### src/rtl/inhibit_controller.sv
// -----------------------------------------------------------------------------
// inhibit_controller
//
// Purpose:
//   Generates the active-low enable_l control for a downstream inhibitor gate.
//   An accepted trigger starts a programmable delay (D cycles).
//   An inhibit window of max(H,1) cycles follows, with enable_l held high.
//   While the window is open, a trigger with retrigger_en set reloads the hold
//   count from the live hold_cycles input.
//   cancel aborts either phase at once.
//   Rising edges of the gated input that arrive while enable_l is high are
//   counted in a saturating counter.
//
// Ports:
//   clk              rising-edge clock
//   reset            synchronous, active-high reset
//   trigger          start request in IDLE / retrigger during INHIBIT
//   cancel           abort any window and return to IDLE
//   retrigger_en     1: trigger during INHIBIT reloads the hold count
//   delay_cycles     D, latched when a start is accepted
//   hold_cycles      H, latched on accept and on every retrigger
//   in               signal gated by the downstream inhibitor
//   enable_l         1 = inhibit downstream, 0 = pass (registered)
//   busy             1 while in DELAY or INHIBIT (registered)
//   done             one-cycle pulse when a window ends normally (registered)
//   suppressed_count saturating count of suppressed rising edges of in
// -----------------------------------------------------------------------------
module inhibit_controller #(
  parameter int WIDTH = 8,
  parameter int CNT_W = 8
) (
  input  logic             clk,
  input  logic             reset,
  input  logic             trigger,
  input  logic             cancel,
  input  logic             retrigger_en,
  input  logic [WIDTH-1:0] delay_cycles,
  input  logic [WIDTH-1:0] hold_cycles,
  input  logic             in,
  output logic             enable_l,
  output logic             busy,
  output logic             done,
  output logic [CNT_W-1:0] suppressed_count
);

  typedef enum logic [1:0] {
    ST_IDLE    = 2'd0,
    ST_DELAY   = 2'd1,
    ST_INHIBIT = 2'd2
  } state_t;

  localparam logic [WIDTH-1:0] CNT_ONE = WIDTH'(1);
  localparam logic [CNT_W-1:0] SUP_MAX = {CNT_W{1'b1}};
  localparam logic [CNT_W-1:0] SUP_ONE = CNT_W'(1);

  state_t           state_reg, state_next;
  logic [WIDTH-1:0] cnt_reg, cnt_next;
  logic [WIDTH-1:0] hold_reg, hold_next;
  logic             enable_l_reg, enable_l_next;
  logic             busy_reg, busy_next;
  logic             done_reg, done_next;
  logic [CNT_W-1:0] sup_reg, sup_next;
  logic             in_prev_reg;
  logic             clear_sup;
  logic             sup_edge;

  // A hold of zero still produces one inhibit cycle.
  logic [WIDTH-1:0] hold_live;
  assign hold_live = (hold_cycles == '0) ? CNT_ONE : hold_cycles;

  // ---------------------------------------------------------------------------
  // State and output registers
  // ---------------------------------------------------------------------------
  always_ff @(posedge clk) begin
    if (reset) begin
      state_reg    <= ST_IDLE;
      cnt_reg      <= '0;
      hold_reg     <= '0;
      enable_l_reg <= 1'b0;
      busy_reg     <= 1'b0;
      done_reg     <= 1'b0;
      sup_reg      <= '0;
      in_prev_reg  <= 1'b0;
    end else begin
      state_reg    <= state_next;
      cnt_reg      <= cnt_next;
      hold_reg     <= hold_next;
      enable_l_reg <= enable_l_next;
      busy_reg     <= busy_next;
      done_reg     <= done_next;
      sup_reg      <= sup_next;
      in_prev_reg  <= in;
    end
  end

  // ---------------------------------------------------------------------------
  // Next-state logic
  // cnt_reg holds the number of cycles left in the current phase, including the
  // one in progress, so the phase ends on the edge where it would reach zero.
  // ---------------------------------------------------------------------------
  always_comb begin
    state_next = state_reg;
    cnt_next   = cnt_reg;
    hold_next  = hold_reg;
    done_next  = 1'b0;
    clear_sup  = 1'b0;

    case (state_reg)
      ST_IDLE: begin
        // cancel in IDLE suppresses a simultaneous trigger.
        if (trigger && !cancel) begin
          hold_next = hold_live;
          clear_sup = 1'b1;
          if (delay_cycles == '0) begin
            state_next = ST_INHIBIT;
            cnt_next   = hold_live;
          end else begin
            state_next = ST_DELAY;
            cnt_next   = delay_cycles;
          end
        end
      end

      ST_DELAY: begin
        // trigger has no effect while the delay runs.
        if (cancel) begin
          state_next = ST_IDLE;
        end else if (cnt_reg <= CNT_ONE) begin
          state_next = ST_INHIBIT;
          cnt_next   = hold_reg;
        end else begin
          cnt_next = cnt_reg - CNT_ONE;
        end
      end

      ST_INHIBIT: begin
        // A retrigger takes priority over the window ending.
        // A retrigger in the last high cycle therefore still extends the window.
        if (cancel) begin
          state_next = ST_IDLE;
        end else if (trigger && retrigger_en) begin
          hold_next = hold_live;
          cnt_next  = hold_live;
        end else if (cnt_reg <= CNT_ONE) begin
          state_next = ST_IDLE;
          done_next  = 1'b1;
        end else begin
          cnt_next = cnt_reg - CNT_ONE;
        end
      end

      default: begin
        state_next = ST_IDLE;
      end
    endcase
  end

  // Registered outputs follow the state being entered.
  // They are therefore valid in the same cycle as the state itself.
  always_comb begin
    enable_l_next = (state_next == ST_INHIBIT);
    busy_next     = (state_next != ST_IDLE);
  end

  // ---------------------------------------------------------------------------
  // Suppressed-edge counter
  // A rising edge of in is counted when it occurs in a cycle where enable_l is
  // high.
  // A cancel edge freezes the count.
  // A new start clears the count, and the clear has priority.
  // ---------------------------------------------------------------------------
  assign sup_edge = enable_l_reg && in && !in_prev_reg && !cancel;

  always_comb begin
    sup_next = sup_reg;
    if (clear_sup) begin
      sup_next = '0;
    end else if (sup_edge && (sup_reg != SUP_MAX)) begin
      sup_next = sup_reg + SUP_ONE;
    end
  end

  assign enable_l         = enable_l_reg;
  assign busy             = busy_reg;
  assign done             = done_reg;
  assign suppressed_count = sup_reg;

endmodule

### config.mk
export PLATFORM = ihp-sg13g2
export DESIGN_NAME = inhibit_controller
export DESIGN_NICKNAME = d
export VERILOG_FILES = /design/src/rtl/inhibit_controller.sv
export SDC_FILE = /design/constraint.sdc
export NUM_CORES = 1
export LEC_CHECK = 0
export ABC_AREA = 1
export BUFFER_PORTS_ARGS = -buffer_cell sg13g2_buf_2
export CAP_MARGIN = 0
export CORE_ASPECT_RATIO = 1.4
export CORE_MARGIN = 24
export CORE_UTILIZATION = 40
export DETAILED_ROUTE_END_ITERATION = 6
export PLACE_DENSITY_LB_ADDON = 0.25
export REMOVE_ABC_BUFFERS = 1
export SLEW_MARGIN = 30
export SYNTH_ARGS = -nofsm -noshare
export SYNTH_HDL_FRONTEND = slang
export SYNTH_SLANG_ARGS = --single-unit
### constraint.sdc
create_clock -name clk -period 2.5 [get_ports clk]
set_clock_uncertainty 0.05 [all_clocks]
set_input_delay 0.25 -clock clk [delete_from_list [all_inputs] [get_ports clk]]
set_output_delay 0.25 -clock clk [all_outputs]
set_load 0.03 [all_outputs]
**Yosys cells after proc, flatten, opt, wreduce, memory -nomap -nowiden**

Cells that the tools add are included.

- Register bits after elaboration: 30
- Bits in latches: 0
- Bits in writable memories: 0
- ROM bits: 0
- Output and inout port bits: 11
- Word-level logic and storage cells: 63
- Memories: 0

- Add/sub/neg operators: 2
- Multipliers: 0
- Div/mod/pow operators: 0
- Magnitude comparators: 1
- Equality and inequality tests: 9
- Shifts and indexed selects: 0
- Mux-type cells: 24
- Bitwise operators: 1
- Reductions and logical operators: 18

Operators with widths:

| kind | count |
|---|---|
| 8-bit two-way mux | 11 |
| 8-bit one-hot mux with 3 select lines | 1 |
| 8-bit logical NOT | 2 |
| 8-bit one-hot mux with 2 select lines | 1 |
| 2-bit two-way mux | 7 |
| 8-bit by 1-bit adder with 8-bit output, second input constant | 1 |
| 8-bit by 1-bit <= comparator with 1-bit output, second input constant | 1 |
| 2-bit != test, second input constant | 4 |
| 8-bit != test, second input constant | 1 |
| 8-bit by 1-bit subtractor with 8-bit output, second input constant | 1 |
| 1-bit logical AND | 6 |
| 2-bit one-hot mux with 3 select lines | 1 |
| 5-bit AND reduction | 1 |
| 2-bit == test, second input constant | 2 |
| 4-bit AND reduction | 1 |
| 2-bit nonzero test | 2 |
| 4-bit OR reduction | 1 |
| 1-bit two-way mux | 3 |
| 3-bit != test, second input constant | 1 |
| 3-bit nonzero test | 1 |
| 2-bit by 1-bit == test with 1-bit output, second input constant | 1 |
| 1-bit logical NOT | 2 |
| 2-bit logical NOT | 1 |
| 2-bit OR reduction | 1 |
| 1-bit NOT | 1 |

**Logic depth before layout (Yosys ltp)**

- Word-level depth: 6
- Mapped depth: 10

**Least setup slack after synthesis**

OpenSTA, ideal clock, no wires.

- Kind: flip-flop to flip-flop
- Start point: register sup_reg[0] (netlist: suppressed_count[0])
- End point: register sup_reg[0] (netlist: suppressed_count[0])
- Setup time: 0.119 ns
- Data arrival time: 1.003 ns
- Setup slack: 1.329 ns
- Cell stages (with the launch flop): 11
- Buffers on the path: 0
- Path through: dfrbpq_1 -> nand3_1 -> nor2b_2 -> nand2_2 -> nor2b_2 -> nand2_2 -> nand2_2 -> nand2_2 -> nand2_2 -> nand2_2 -> nor2_2

- Longest elaborated chain between the ends: 2
- Elaborated cells on any way between the ends: 3
- Classes of those cells: add/sub: 1; eq/ne: 1; reduce/logical: 1

RTL lines:

| item | line | text |
|---|---|---|
| start, declared | 62 | `logic [CNT_W-1:0] sup_reg, sup_next;` |
| start signal, assigned | 91 | `sup_reg <= sup_next;` |
| branches (longest 2 deep; another with 8-bit by 1-bit adder with 8-bit output) | -- |  |

Several ways; the timed one is not identified.
A chain may end at the register's enable or synchronous reset.

**Final worst setup path**

- Start point: register cnt_reg[3]
- End point: register cnt_reg[7]

- Longest elaborated chain between the ends: 5
- Elaborated cells on any way between the ends: 10
- Classes of those cells: add/sub: 1; order compare: 1; eq/ne: 1; mux: 6; reduce/logical: 1

RTL lines:

| item | line | text |
|---|---|---|
| start, declared | 57 | `logic [WIDTH-1:0] cnt_reg, cnt_next;` |
| start signal, assigned | 86 | `cnt_reg <= cnt_next;` |
| 8-bit by 1-bit subtractor with 8-bit output | 132, 148 |  |
| 8-bit two-way mux | 144 | `end else if (cnt_reg <= CNT_ONE) begin` |
| 8-bit two-way mux | 141 | `end else if (trigger && retrigger_en) begin` |
| 8-bit two-way mux | 139 | `if (cancel) begin` |
| 8-bit one-hot mux with 3 select lines | 108 | `case (state_reg)` |

Parallel ways exist; a longest one is shown, timed or not. The select of a mux whose other input is x is not followed.

==> flow_summary.json <==
{
  "ys_seq_elements": 29,
  "clk_latency_ns": 0.22,
  "total_leakage_power_nw": 267.4,
  "placed_cell_area_um2": 3964,
  "dp.cells": 326,
  "ctsResizeCount": 0,
  "cts_tree": "done",
  "slew_violations": 0,
  "cts_buffers": 9,
  "avgViaCountPerCell": 5.506,
  "grt_usage": 0.05102,
  "drt-wirelength-per-cell_um": 20.43,
  "instances_no_fill": 338,
  "drv_fanout": 0,
  "swShare": 0.2029,
  "drt_iter0_markers": 104,
  "maxClockFrequency_ghz": 0.7296,
  "dp_hpwl_mm": 5.657,
  "setup-violations-final": 0,
  "power_density_nw_per_um2": 256.0,
  "register_area_um2": 1421,
  "seq_power_share": 0.635,
  "reg2reg_depth": 10,
  "synth_comb_area_leader": "simple AND/OR/NAND/NOR gates",
  "p_total_mw": 1.052,
  "grt-ovfl-total": 0,
  "hold_path.class": "in -> reg",
  "rsz0062_at_grt": "no",
  "synthCells": 263,
  "pin_count": 33,
  "start_util": 0.4185,
  "die_area_um2": 20030,
  "timing.final.crit_share": 0.5483,
  "first_pass_iters": 4,
  "grt_pass1_vias": 1760,
  "worst-setup-path-type": "reg -> reg",
  "synth-xor-area-share": 0.03770,
  "tns_ns": 0,
  "die_h_um": 158.1,
  "switchingPower_mw": 0.2135,
  "htreeDepth": 3,
  "final_cell_mix": "43 x a21oi_1, 35 x nor2_1, 33 x o21ai_1",
  "internal_power_mw": 0.8386,
  "hold_buffers": 0,
  "yosysWarningCount": 1,
  "grt_pass1_wl_mm": 11.07,
  "drc_errors": 0,
  "synthMuxAreaShare": 0,
  "wl_mm": 6.907,
  "antenna_cells": 0,
  "timing.final.ws_setup_ns": 1.129,
  "cts.sinks": 29,
  "hold_violations": 0,
  "outcome": "finished, final reports clean",
  "antenna_found_initial": 0,
  "final_nets": 359,
  "layout_commonest_cell": "a21oi_1",
  "grt_max_degree": 9,
  "cap_viol_max_count": 0,
  "slew-limit-headroom": 0.8372,
  "core_area_um2": 8281,
  "yosysUniqueCellTypes": 28,
  "p_clk_frac": 0.234,
  "cp-startpoint": "cnt_reg[3]",
  "crit_fanout": 8,
  "fillerInstances": 531,
  "synth_simple_gate_area_share": 0.2780,
  "synth-compound-area-share": 0.2094,
  "syn_area_per_cell_um2": 13.18,
  "gp_congestion": 0.5074,
  "reg2reg_from": "cnt_reg[3]",
  "pwr-share-comb": 0.131,
  "ir_drop_v": 0.002139,
  "post-place-ws_ns": 1.133,
  "netlist_area_um2": 3466,
  "crit_end": "cnt_reg[7]",
  "antenna_left": 0,
  "core.rowCount": 28,
  "taps": 0,
  "max_slew.worst_pin.slew_ns": 0.4083,
  "port_buffers": 32,
  "cp_data_required_time_ns": 2.54,
  "post-cts-setup-buffers": 0,
  "period_needed_ns": 1.371,
  "worstPathArrival_ns": 1.41,
  "vias": 1861,
  "layout-drive-gt1-share": 0.1923,
  "multi_input_area_um2": 1820,
  "area_growth_pct": 18.64,
  "r2r-end": "cnt_reg[7]",
  "end_kind": "register",
  "clockBufferDepth": 2,
  "r2r_slack_ns": 1.13,
  "die_width_um": 126.7,
  "design_area_um2": 4111,
  "root_buffer": "buf_4",
  "start_kind": "register",
  "clk_pin_slew_worst_paths_ns": 0.04,
  "synth_seq_area_share": 0.4100
}
-- critical path, cell delays in order (launching register included) --
cell and delay, ns:
dfrbpq_1 0.21, nor2_2 0.11, nand2_1 0.08, nor2_2 0.16
nand2_2 0.10, nand2_1 0.08, nand2b_2 0.10, buf_1 0.17
nand2_1 0.07, nor2_1 0.04, a21oi_1 0.06
-- layout make-up --
class / count / area share
tie: 29 / 0.05119
sequential: 29 / 0.3455
clock inverter: 3 / 0.003972
clock buffer: 9 / 0.03177
multi-input combinational: 200 / 0.4426
timing repair buffer: 40 / 0.08473
inverter: 28 / 0.04016
-- worst min path at each step --
stage	to	depth (start not counted)	startpoint
floorplan	hold_reg[1]	2	hold_reg[1]
global placement	hold_reg[1]	2	hold_reg[1]
detailed placement	hold_reg[2]	2	hold_reg[2]
CTS	in_prev_reg	3	in
global route	state_reg[1]	2	reset
finish	state_reg[1]	2	reset
-- metrics by stage --
stage | hold slack (ns) | utilization
2_1_floorplan | 0.2180 | -
3_3_place_gp | 0.2356 | 0.4787
3_5_place_dp | 0.2314 | 0.4787
4_1_cts | 0.1426 | 0.4965
5_1_grt | 0.1423 | 0.4965
6_report | 0.1523 | 0.4965
-- synth_stat cells, drive strengths merged --
| cell type | number | share of area |
|---|---|---|
| a21oi | 44 | 0.12 |
| a22oi | 2 | 0.0063 |
| and2 | 1 | 0.0026 |
| buf | 5 | 0.015 |
| dfrbpq | 29 | 0.41 |
| inv | 28 | 0.048 |
| nand2 | 36 | 0.086 |
| nand2b | 2 | 0.0068 |
| nand3 | 22 | 0.058 |
| nand4 | 1 | 0.0031 |
| nor2 | 41 | 0.092 |
| nor2b | 5 | 0.015 |
| nor3 | 2 | 0.0052 |
| nor4 | 2 | 0.0094 |
| o21ai | 33 | 0.086 |
| tiehi | 1 | 0.0021 |
| xnor2 | 5 | 0.021 |
| xor2 | 4 | 0.017 |
-- layer usage --
layer   share of wire  wire (um)  global-route usage
Metal2           0.57       3913              0.1435
Metal3           0.40       2735             0.07011
Metal4          0.037        258                   0
Metal5              0          0                   0
-- kinds of logic (layout without fill, tap and decap cells) --
group                  Yosys count  count (layout)
AND/OR/NAND/NOR                112             112
other                            1              29
buffers and inverters           33              80
AO/OA/AOI/OAI                   79              79
XOR/XNOR                         9               9
flip-flops                      29              29
-- power groups by stage --
stage	Clock, mW	Sequential, mW	Combinational (mW)
after global placement	0	0.675	0.136
final	0.247	0.668	0.138
after floorplan	0	0.672	0.0924
after CTS	0.256	0.668	0.137
after global routing	0.278	0.669	0.156
after detailed placement	0	0.675	0.137
(Power assumes the default switching activity.)
